File: config.mk
export PLATFORM = ihp-sg13g2
export DESIGN_NAME = l2_port_arbiter
export DESIGN_NICKNAME = d
export VERILOG_FILES = /design/src/rtl/cache_pkg.sv /design/src/rtl/l2_port_arbiter_rr_pick2.sv /design/src/rtl/l2_port_arbiter.sv
export SDC_FILE = /design/constraint.sdc
export NUM_CORES = 1
export LEC_CHECK = 0
export ABC_AREA = 1
export ABC_CLOCK_PERIOD_IN_PS = 2250
export BUFFER_PORTS_ARGS = -buffer_cell sg13g2_buf_2
export CAP_MARGIN = 20
export CORE_AREA = 22 22 260 263
export CTS_CLUSTER_SIZE = 5
export DETAILED_ROUTE_END_ITERATION = 6
export DIE_AREA = 0 0 282 285
export GPL_ROUTABILITY_DRIVEN = 0
export HOLD_SLACK_MARGIN = 0.02
export PLACE_DENSITY = 0.66
export SYNTH_ARGS = -nofsm -noshare
export SYNTH_HDL_FRONTEND = slang
export SYNTH_SLANG_ARGS = --single-unit
File: constraint.sdc
create_clock -name clk -period 2.25 [get_ports clk]
set_input_delay 0.45 -clock clk [delete_from_list [all_inputs] [get_ports clk]]
set_output_delay 0.45 -clock clk [all_outputs]
set_load 0.01 [all_outputs]
File: src/rtl/cache_pkg.sv
// Shared cache-hierarchy definitions: line geometry, L2 arbiter state encoding
// and the request bundle used by the L1/L2 glue.
package cache_pkg;

    localparam int ADDR_W = 28;
    localparam int LINE_W = 128;

    typedef enum logic [1:0] {
        IDLE  = 2'd0,
        GNT_I = 2'd1,
        GNT_D = 2'd2
    } arb_state_e;

    // Bit positions of the one-hot grant produced by rr_pick2.
    localparam int PICK_I = 0;
    localparam int PICK_D = 1;

    typedef struct packed {
        logic              rd;
        logic              wr;
        logic [ADDR_W-1:0] addr;
        logic [LINE_W-1:0] wdata;
    } l2_req_t;

endpackage

File: src/rtl/l2_port_arbiter_rr_pick2.sv
// Two-way round-robin picker: a lone request wins outright, a tie goes to the
// requester that was not served last.
module rr_pick2
    import cache_pkg::*;
(
    input  logic       req_i,
    input  logic       req_d,
    input  logic       last_d,
    output logic [1:0] grant
);

    always_comb begin
        // NOTE: every always_comb output gets a default first so no path infers a latch.
        grant = '0;
        if (req_i && req_d) begin
            if (last_d) grant[PICK_I] = 1'b1;
            else        grant[PICK_D] = 1'b1;
        end else begin
            grant[PICK_I] = req_i;
            grant[PICK_D] = req_d;
        end
    end

endmodule

File: src/rtl/l2_port_arbiter.sv
// Shares the unified L2 request port between the I-cache and D-cache miss
// ports: round-robin grant held until L2 completes, ready/data steered back.
module l2_port_arbiter #(
    parameter int ADDR_W       = cache_pkg::ADDR_W,
    parameter int LINE_W       = cache_pkg::LINE_W,
    parameter int CNT_W        = 32,
    parameter bit FIRST_PRIO_D = 1'b1
) (
    input  logic              clk,
    input  logic              proc_reset,
    input  logic              i_read,
    input  logic [ADDR_W-1:0] i_addr,
    output logic [LINE_W-1:0] i_rdata,
    output logic              i_ready,
    input  logic              d_read,
    input  logic              d_write,
    input  logic [ADDR_W-1:0] d_addr,
    input  logic [LINE_W-1:0] d_wdata,
    output logic [LINE_W-1:0] d_rdata,
    output logic              d_ready,
    output logic              l2_read,
    output logic              l2_write,
    output logic [ADDR_W-1:0] l2_addr,
    output logic [LINE_W-1:0] l2_wdata,
    input  logic [LINE_W-1:0] l2_rdata,
    input  logic              l2_ready,
    output logic [CNT_W-1:0]  i_grant_cnt,
    output logic [CNT_W-1:0]  d_grant_cnt,
    output logic [CNT_W-1:0]  conflict_cnt
);
    import cache_pkg::*;

    arb_state_e state;
    logic       last_d;
    logic       mask_i;
    logic       mask_d;
    logic       req_i;
    logic       req_d;
    logic [1:0] pick;
    logic       own_i;
    logic       own_d;

    // The finisher is masked for one cycle: its L1 still shows the old request.
    assign req_i = i_read & ~mask_i;
    assign req_d = (d_read | d_write) & ~mask_d;

    rr_pick2 u_pick (
        .req_i  (req_i),
        .req_d  (req_d),
        .last_d (last_d),
        .grant  (pick)
    );

    // Owner of the L2 port this cycle; in IDLE the fresh winner drives L2 at once.
    always_comb begin
        own_i = 1'b0;
        own_d = 1'b0;
        if (!proc_reset) begin
            unique case (state)
                IDLE: begin
                    own_i = pick[PICK_I];
                    own_d = pick[PICK_D];
                end
                GNT_I:   own_i = 1'b1;
                GNT_D:   own_d = 1'b1;
                default: ;
            endcase
        end
    end

    assign l2_read  = (own_i & i_read) | (own_d & d_read & ~d_write);
    assign l2_write = own_d & d_write;
    assign l2_addr  = own_i ? i_addr : (own_d ? d_addr : '0);
    assign l2_wdata = (own_d & d_write) ? d_wdata : '0;

    assign i_ready = own_i & l2_ready;
    assign d_ready = own_d & l2_ready;
    assign i_rdata = i_ready ? l2_rdata : '0;
    assign d_rdata = d_ready ? l2_rdata : '0;

    always_ff @(posedge clk or posedge proc_reset) begin
        if (proc_reset) begin
            state        <= IDLE;
            last_d       <= ~FIRST_PRIO_D;
            mask_i       <= 1'b0;
            mask_d       <= 1'b0;
            i_grant_cnt  <= '0;
            d_grant_cnt  <= '0;
            conflict_cnt <= '0;
        end else begin
            // NOTE: state registers use non-blocking assignments so every update sees pre-edge values.
            mask_i <= 1'b0;
            mask_d <= 1'b0;
            if (state == IDLE) begin
                if (req_i && req_d) conflict_cnt <= conflict_cnt + CNT_W'(1);
                if (own_i)          i_grant_cnt  <= i_grant_cnt + CNT_W'(1);
                if (own_d)          d_grant_cnt  <= d_grant_cnt + CNT_W'(1);
            end
            if (i_ready) begin
                state  <= IDLE;
                last_d <= 1'b0;
                mask_i <= 1'b1;
            end else if (d_ready) begin
                state  <= IDLE;
                last_d <= 1'b1;
                mask_d <= 1'b1;
            end else if (state == IDLE) begin
                if (own_i)      state <= GNT_I;
                else if (own_d) state <= GNT_D;
            end
        end
    end

endmodule
Word-level counts from Yosys, hierarchy flattened

Cells that the tools add are included.

$add $sub $neg: 3
Equality and inequality tests: 2
Mux-type cells: 22
Bitwise logic cells: 13
Reduce and logical (&&, ||, !) cells: 9

Operators by type and width:

| operator              | count |
|---|---|
| $mux 128              | 3 |
| $add 32x1->32 const B | 3 |
| $mux 28               | 2 |
| $mux 2                | 6 |
| $mux 1                | 9 |
| $and 1x1->1           | 8 |
| $reduce_and 2->1      | 4 |
| $pmux 1 s2            | 2 |
| $reduce_bool 4->1     | 1 |
| $not 1->1             | 3 |
| $reduce_bool 3->1     | 1 |
| $eq 2x1->1 const B    | 1 |
| $eq 2x2->1 const B    | 1 |
| $logic_not 2->1       | 1 |
| $or 1x1->1            | 2 |
| $reduce_bool 2->1     | 1 |
| $logic_and 1x1->1     | 1 |

Register bits after elaboration: 101
Word-level logic and storage cells: 56

Depth between registers and ports, before layout

Gate-level depths: netlist of the first run.

Depth in word-level cells: 11
Mapped depth: 16

Modules after synthesis

From an unflattened synthesis of the first run, not the netlist that was laid out.

Cell total of the unflattened synthesis: 1,094
Area, all modules: 12,933.0 µm²

Modules (own cells, without submodules):

| module          | times used | cells an instance | area each (µm²) | sequential area each (µm²) |
|---|---|---|---|---|
| l2_port_arbiter | 1          | 1,089             | 12,874.9        | 4,947.9 |
| rr_pick2        | 1          | 5                 | 58.1            | 0.0 |

Least setup slack after synthesis of the first run

Ideal clock, no wire load.

Kind: in2reg
From: input d_write
To: register d_grant_cnt[30]
Arrival: 1,820 ps
Required time: 2,132 ps
Slack: 312 ps
Stages: 14
Path buffers: 0
Path through: inv_1 -> a21oi_1 -> o21ai_1 -> nor2_1 -> inv_1 -> nor2_1 -> inv_1 -> nor3_1 -> inv_1 -> nor3_2 -> nand4_1 -> nor3_2 -> nand3_1 -> nor2b_1

Longest elaborated chain between the ends: 7

Ends and longest elaborated chain:

| what                           | RTL line                       | text |
|---|---|---|
| from (decl)                    | l2_port_arbiter.sv:16          | `input logic d_write,` |
| $or 1x1->1 (*)                 | l2_port_arbiter.sv:45          | `assign req_d = (d_read \| d_write) & ~mask_d;` |
| $and 1x1->1 (*)                | l2_port_arbiter.sv:45          |  |
| $logic_and 1x1->1              | l2_port_arbiter_rr_pick2.sv:15 | `if (req_i && req_d) begin` |
| $mux 2 (*)                     | l2_port_arbiter_rr_pick2.sv:15 |  |
| $pmux 1 s2 (*)                 | l2_port_arbiter.sv:59          | `unique case (state)` |
| $mux 1 (*)                     | l2_port_arbiter.sv:58          | `if (!proc_reset) begin` |
| $reduce_and 2->1 (no line) (*) | -                              |  |
| to (signal assigned)           | l2_port_arbiter.sv:97          | `if (own_d) d_grant_cnt <= d_grant_cnt + CNT_W'(1);` |
| to (decl)                      | l2_port_arbiter.sv:28          | `output logic [CNT_W-1:0] d_grant_cnt,` |

Every way passes the cells marked *; elsewhere a longest branch is shown, timed or not.
A chain may end at the register's enable or synchronous reset.

Final worst setup path of the first run

From: input d_write
To: output d_rdata[77]

Longest elaborated chain between the ends: 8

Ends and longest elaborated chain:

| what              | RTL line                       | text |
|---|---|---|
| $or 1x1->1 (*)    | l2_port_arbiter.sv:45          |  |
| $and 1x1->1 (*)   | l2_port_arbiter.sv:45          |  |
| $logic_and 1x1->1 | l2_port_arbiter_rr_pick2.sv:15 |  |
| $mux 2 (*)        | l2_port_arbiter_rr_pick2.sv:15 |  |
| $pmux 1 s2 (*)    | l2_port_arbiter.sv:59          |  |
| $mux 1 (*)        | l2_port_arbiter.sv:58          |  |
| $and 1x1->1 (*)   | l2_port_arbiter.sv:77          | `assign d_ready = own_d & l2_ready;` |
| $mux 128 (*)      | l2_port_arbiter.sv:79          | `assign d_rdata = d_ready ? l2_rdata : '0;` |
| to (decl)         | l2_port_arbiter.sv:19          | `output logic [LINE_W-1:0] d_rdata,` |

Marks and branches as above.

==> metrics.csv, run 1 <==
stage;metric;value;unit
status;outcome;complete, but fails checks;
status;violations;fanout limit;
floorplan;die_y;285;µm
floorplan;io-pin-count;830;
synth;synth-seq-cells;101;
cells_and_area;layout-drive-gt1-share;45.49;%
critical_path;worstReg2RegStart;i_grant_cnt[2];
clocking;numCtsBuffers;17;
detailed_routing;post_drt_wl_per_cell;33.47;µm
cells_and_area;diodes;0;
critical_path;cp-start-kind;input pin;
worst_hold_path;hp-class;reg2reg;
timing;fin_crit;2039;ps
floorplan;tap_cells;0;
clocking;ctsRootBufferMaster;buf_8;
detailed_routing;wl;67.55;mm
critical_path;critPathCapture;d_rdata[77];
clocking;cts_buffer_depth;2;
critical_path;worstPathCellList;buf_2 > inv_1 > a21oi_1 > o21ai_1 > nand2_1 > nand2_2 > nor2_2 > inv_1 > buf_4 > buf_2 > buf_1 > nor2_1 > buf_2;
timing;worst_slack;211.0;ps
timing;slew_headroom;90.69;%
critical_path;path_common_cell;buf_2;
global_route;grt-ovfl-total;0;
clocking;clock-sinks;101;
timing;setup-tns-final;0;ps
synth;yosysMostFrequentCell;nor2_1;
cells_and_area;final_util;38.83;%
critical_path;worst_setup_path_startpoint;d_write;
critical_path;crit_path_end_kind;primary output;
cells_and_area;nNetsFinal;2327;
timing;hold_viol_final;0;
detailed_routing;firstDrtPassIters;4;
worst_hold_path;min-delay-start;i_grant_cnt[31];
critical_path;criticalPathCategory;in2out;
timing;drv_fanout;1;
global_route;grt_usage;10.48;%
detailed_routing;via_per_inst;5.036;
timing;period_share;90.62;%
global_route;grt_max_degree;17;
synth;synth_top_cell_by_area;dfrbpq_1;
synth;yosys-top-cells-count;nor2_1 (290), inv_1 (214), nor2b_1 (144), dfrbpq_1 (101), nand2_1 (70);
critical_path;rr_worst_depth;15;
synth;synth_area;0.01279;mm²
synth;synthFlopType;dfrbpq_1;
floorplan;fp.dieW;282;µm
critical_path;path_depth;13;
timing;fmax;0.4904;GHz
clocking;cts_htree_levels;4;
critical_path;r2r-end;i_grant_cnt[29];
synth;synth.top_cell.area_share;38.68;%
clocking;path_clk_slew;30;ps
clocking;clkLatencyLatePin;310;ps
synth;synth_area_leaders;dfrbpq_1 (39%), nor2_1 (16%), nor2b_1 (10%);
timing;fin_skew;21.89;ps
timing;finalSetupViolations;0;
placed_design;dpl_cell_area;0.02106;mm²
detailed_routing;via_count;10160;
global_route;grt_pass1_vias;10040;
job;cap_violations;0;
cells_and_area;area_growth;71.77;%
critical_path;critical_path_arrival;1590;ps
floorplan;rows;63;
placed_design;dp.cells;1984;
synth;syn_nets;1393;
global_route;grt_first_pass_wirelength;90.24;mm
detailed_routing;drt_iter0_drc;522;
synth;synth_cells;1075;
critical_path;worst-r2r-setup-slack;230;ps
synth;synth_cell_types;27;
critical_path;critical_path.top_delay_family;buffers and inverters;
synth;ys_warn_count;1;
floorplan;core;0.05658;mm²
timing;slew_violations;0;
cells_and_area;fin_area;0.02197;mm²
cells_and_area;fillCellCount;3721;
critical_path;slowest_delay;150;ps
timing;worst_pin_slew;233.4;ps
detailed_routing;remaining_drc_errors;0;
floorplan;start_util;22.61;%
cells_and_area;stdcell_count;2018;
placed_design;numPortBuffers;829;
critical_path;critPathMaxFanout;8;
critical_path;slowest_stage;buf_1;
critical_path;crit_buf_inv;7;
power;power.leakage;2.306;µW
critical_path;cp_data_required_time;1800;ps
floorplan;die_area;0.08037;mm²
global_route;antenna_found_initial;1;
placed_design;dp.final_hpwl;61.83;mm
power;irDropWorstVdd;5327;µV
power;power.density;300.1;mW/mm²
synth;seq_area_frac_synth;38.68;%
synth;syn-mean-instance-area;11.90;µm²
clocking;cts_tree;built;
placed_design;preCtsSetupSlack;-6.665;ps
detailed_routing;drtAntennaViolNets;0;
[metrics by stage]
stage                     total power [µW]  hold slack, ps
after floorplan                       3625           280.3
after global placement                4946           270.7
after detailed placement              4973           271.4
after CTS                             6639           282.4
after global routing                  6906           283.1
final                                 6594           280.8
[state kept, by name (all words and copies together), names as in the netlist]
signal,count
mask_i,1
conflict_cnt,32
mask_d,1
i_grant_cnt,32
last_d,1
d_grant_cnt,32
state,2
[logic make-up after synthesis]
group | count (synthesis) | synth area share, %
flip-flops | 101 | 38.68
buffers and inverters | 266 | 12.13
AO/OA/AOI/OAI | 54 | 3.844
AND/OR/NAND/NOR | 577 | 36.61
XOR/XNOR | 77 | 8.738
[worst min-delay path by stage]
| stage | endpoint | depth (start not counted) |
|---|---|---|
| after detailed placement | i_grant_cnt[31] | 1 |
| after floorplan | last_d | 2 |
| final | i_grant_cnt[31] | 1 |
| after global placement | conflict_cnt[31] | 1 |
| after CTS | i_grant_cnt[31] | 1 |
| after global routing | d_grant_cnt[9] | 2 |
[cells in the final DEF (no fill, tap or decap), drive strengths merged, types with 4 or more instances in the layout]
| master | instances |
|---|---|
| nor2 | 293 |
| xor2 | 19 |
| a21oi | 14 |
| inv | 225 |
| nand4 | 10 |
| nor4 | 4 |
| nand3 | 22 |
| nor2b | 146 |
| nand2 | 75 |
| dfrbpq | 101 |
| buf | 984 |
| o21ai | 39 |
| xnor2 | 58 |
| nor3 | 18 |
[area by class of cell]
cell class                 instances  area [µm²]  share of cell area (%)
clock inverter                    11       59.88                  0.2725
clock buffer                      17       749.3                   3.410
inverter                         214        1168                   5.318
timing repair buffer             967        8704                   39.61
sequential                       101        4948                   22.52
multi-input combinational        708        6343                   28.87
[metal layers]
metal / routed length [µm] / GRT usage (%) / vias to the layer above / part of all wire, %
Metal1: - / - / 5100 / -
Metal2: 33070 / 24.42 / 4820 / 49
Metal5: 15 / 0 / - / 0.022
Metal3: 32500 / 17.92 / 238 / 48
Metal4: 1971 / 0.2583 / 4 / 2.9
[power by group]
part	switching [µW]	internal (µW)
Combinational	1270	966
Clock	550	1080
Sequential	103	2620
Total	1920	4670
[timing repair]
action | in CTS | in global routing
resized for setup | 0 | 11
setup endpoints to repair | 1 | 89
setup buffers | 2 | 4
hold buffers | 0 | 0
pin swaps | 1 | 5
(Power assumes the default switching activity.)
==> run 2, diff against run 1 <==
--- a/config.mk
+++ b/config.mk
@@ -5,17 +5,17 @@
 export SDC_FILE = /design/constraint.sdc
 export NUM_CORES = 1
 export LEC_CHECK = 0
-export ABC_AREA = 1
 export ABC_CLOCK_PERIOD_IN_PS = 2250
 export BUFFER_PORTS_ARGS = -buffer_cell sg13g2_buf_2
 export CAP_MARGIN = 20
-export CORE_AREA = 22 22 260 263
+export CORE_AREA = 22 22 264 267
+export CTS_BUF_LIST = sg13g2_buf_8
 export CTS_CLUSTER_SIZE = 5
 export DETAILED_ROUTE_END_ITERATION = 6
-export DIE_AREA = 0 0 282 285
+export DIE_AREA = 0 0 286 289
 export GPL_ROUTABILITY_DRIVEN = 0
 export HOLD_SLACK_MARGIN = 0.02
-export PLACE_DENSITY = 0.66
+export PLACE_DENSITY = 0.64
 export SYNTH_ARGS = -nofsm -noshare
 export SYNTH_HDL_FRONTEND = slang
 export SYNTH_SLANG_ARGS = --single-unit
==> run 2 against run 1 <==
  * First-iteration DRC count rose by 9.2%
  * Largest cell class unchanged
  * Largest power group unchanged
  * Worst hold slack got worse by 5.0 ps
  * Final cell count fell by 11%
  * Setup slack worse by 110 ps
  * Highest routed layer unchanged
  * Fmax is 5.2% lower
  * The run still ends with fanout limit unresolved
  * Synthesized cell count is 19% lower
==> metrics.csv, run 2 <==
stage;metric;value;unit
critical_path;crit_path_end_kind;primary output;
power;irDropWorstVdd;4509;µV
synth;synth_cells;873;
timing;fin_crit;2152;ps
critical_path;critPathMaxFanout;8;
power;p_comb_share;35.2;%
clocking;clock-sinks;101;
timing;fin_skew;12.94;ps
clocking;post_cts.repair.setup_buffers;0;
floorplan;rows;64;
power;internal_power;4118;µW
clocking;ctsRootBufferMaster;buf_8;
timing;hold_viol_final;0;
timing;rsz0062_at_grt;false;
detailed_routing;firstDrtPassIters;4;
global_route;grt_pass1_vias;9344;
critical_path;criticalPathCategory;in2out;
placed_design;numPortBuffers;829;
clocking;cts_tree;built;
cells_and_area;diodes;0;
timing;finalSetupViolations;0;
synth;ys_warn_count;1;
cells_and_area;nNetsFinal;2099;
cells_and_area;layout-drive-gt1-share;49.11;%
synth;yosys-top-cells-count;and2_1 (398), dfrbpq_1 (101), xnor2_1 (73), buf_1 (47), inv_1 (38);
clocking;cts_hold_buffers;0;
synth;synth_area_leaders;dfrbpq_1 (40%), and2_1 (29%), xnor2_1 (8.5%);
floorplan;core;0.05853;mm²
global_route;antenna_found_initial;0;
cells_and_area;area_growth;68.01;%
detailed_routing;drtAntennaViolNets;0;
timing;fmax;0.4647;GHz
timing;slew_violations;0;
synth;syn_nets;1191;
clocking;cts_buffer_depth;2;
synth;seq_area_frac_synth;39.67;%
synth;synth_top_cell_by_area;dfrbpq_1;
critical_path;rr_worst_depth;9;
clocking;cts_resized;0;
power;p_switching;1630;µW
critical_path;cp_data_required_time;1800;ps
clocking;cts_htree_levels;4;
worst_hold_path;worst_hold_path.endpoint;i_grant_cnt[31];
worst_hold_path;hp-class;reg2reg;
synth;synth_cell_types;28;
power;clockPowerShare;18.0;%
job;cap_violations;0;
timing;period_share;95.64;%
status;outcome;complete, but fails checks;
worst_hold_path;min-delay-start;i_grant_cnt[31];
floorplan;die_area;0.08265;mm²
global_route;grt_first_pass_wirelength;89.73;mm
synth;yosysMostFrequentCell;and2_1;
clocking;numCtsBuffers;17;
timing;slew_headroom;87.96;%
placed_design;dp.final_hpwl;63.19;mm
power;power.leakage;2.480;µW
power;sequentialPowerShare;46.8;%
critical_path;r2r-end;d_grant_cnt[23];
power;swShare;28.35;%
power;power.density;274.4;mW/mm²
floorplan;die_y;289;µm
detailed_routing;drt_iter0_drc;570;
floorplan;fp.dieW;286;µm
timing;drv_fanout;1;
worst_hold_path;whs_path_depth;1;
floorplan;tap_cells;0;
detailed_routing;via_count;9297;
cells_and_area;final_common_cell;buf_2;
synth;synth_area;0.01247;mm²
global_route;grt_usage;10.28;%
cells_and_area;stdcell_count;1790;
synth;syn-mean-instance-area;14.29;µm²
critical_path;cp-start-kind;input pin;
critical_path;worst-r2r-setup-slack;630;ps
critical_path;worstReg2RegStart;state[0];
detailed_routing;remaining_drc_errors;0;
floorplan;start_util;21.31;%
status;violations;fanout limit;
detailed_routing;post_drt_wl_per_cell;38.50;µm
synth;synth-seq-cells;101;
clocking;clkLatencyLatePin;240;ps
floorplan;io-pin-count;830;
synth;synthFlopType;dfrbpq_1;
global_route;grt_max_degree;17;
cells_and_area;mostFrequentLayoutCells;buf_2 (847), and2_1 (398), dfrbpq_1 (101);
clocking;path_clk_slew;30;ps
cells_and_area;reg_top3;conflict_cnt (32), d_grant_cnt (32), i_grant_cnt (32);
detailed_routing;wl;68.91;mm
timing;setup-tns-final;0;ps
global_route;grt-ovfl-total;0;
synth;synth.top_cell.area_share;39.67;%
detailed_routing;via_per_inst;5.194;
placed_design;dp.cells;1762;
timing;worst_pin_slew;302.0;ps
critical_path;critical_path_arrival;1700;ps
run 2: changes by cell type after synthesis, moves of 15 or more:
cell     previous run  this run
a22oi_1             1        30
and2_1              3       398
o21ai_1            39         1
nand2_1            70        37
nor2_1            290        15
xnor2_1            58        73
nor2b_1           144         2
inv_1             214        38
run 2: worst max-delay path by stage:
| stage | startpoint | end | slack, ps | cells past startpoint |
|---|---|---|---|---|
| CTS | d_write | i_rdata[15] | 80 | 12 |
| global placement | d_write | i_rdata[54] | 170 | 11 |
| detailed placement | d_write | i_rdata[15] | 90 | 12 |
| global route | d_write | i_rdata[15] | 10 | 12 |
| finish | d_write | i_rdata[16] | 100 | 12 |
| floorplan | proc_reset | i_rdata[100] | 160 | 8 |
run 2: logic make-up (layout without fill, tap and decap cells):
logic type	Yosys count	count (layout)	share of synthesized area [%]
flip-flops	101	101	39.67
AO/OA/AOI/OAI	32	32	2.755
buffers and inverters	101	1018	6.009
XOR/XNOR	96	96	11.17
AND/OR/NAND/NOR	543	543	40.39
run 2: layer usage:
| layer | wire [µm] | vias up | track usage [%] |
|---|---|---|---|
| Metal1 | - | 4644 | - |
| Metal2 | 31610 | 4385 | 22.51 |
| Metal3 | 33970 | 260 | 17.87 |
| Metal4 | 3039 | 8 | 1.045 |
| Metal5 | 295 | - | 0.1714 |
run 2: layout make-up:
cell class                 instances  area (µm²)
timing repair buffer             952        8559
sequential                       101        4948
clock buffer                      17       401.0
inverter                          38       212.3
fill                            3938       37570
multi-input combinational        671        6775
clock inverter                    11       59.88
run 2: stage by stage:
step	total power (µW)	area (µm²)	utilization (%)	setup WS, ps	hold slack, ps
after floorplan	3527	12480	-	155.7	281.1
after global placement	4727	20480	35.00	165.7	267.4
after detailed placement	4736	20490	35.01	85.69	268.5
after CTS	5791	20950	35.79	75.40	277.0
after global routing	6007	20950	35.80	10.55	298.3
final	5750	20950	35.80	98.12	275.8
run 2: worst max-delay path, stage by stage:
cell and delay (ps):
buf_2 70, nor2_2 90, nor3_1 70, o21ai_1 110
and3_1 180, and2_1 130, buf_8 100, buf_4 120
buf_2 90, buf_2 110, and2_1 110, buf_2 90
run 2: power by group through the flow:
stage / sequential, µW / clock, µW / combinational (µW)
after floorplan: 2710 / 0 / 813
after global placement: 2710 / 0 / 2020
after detailed placement: 2720 / 0 / 2020
after CTS: 2690 / 1070 / 2020
after global routing: 2700 / 1140 / 2170
final: 2690 / 1040 / 2020
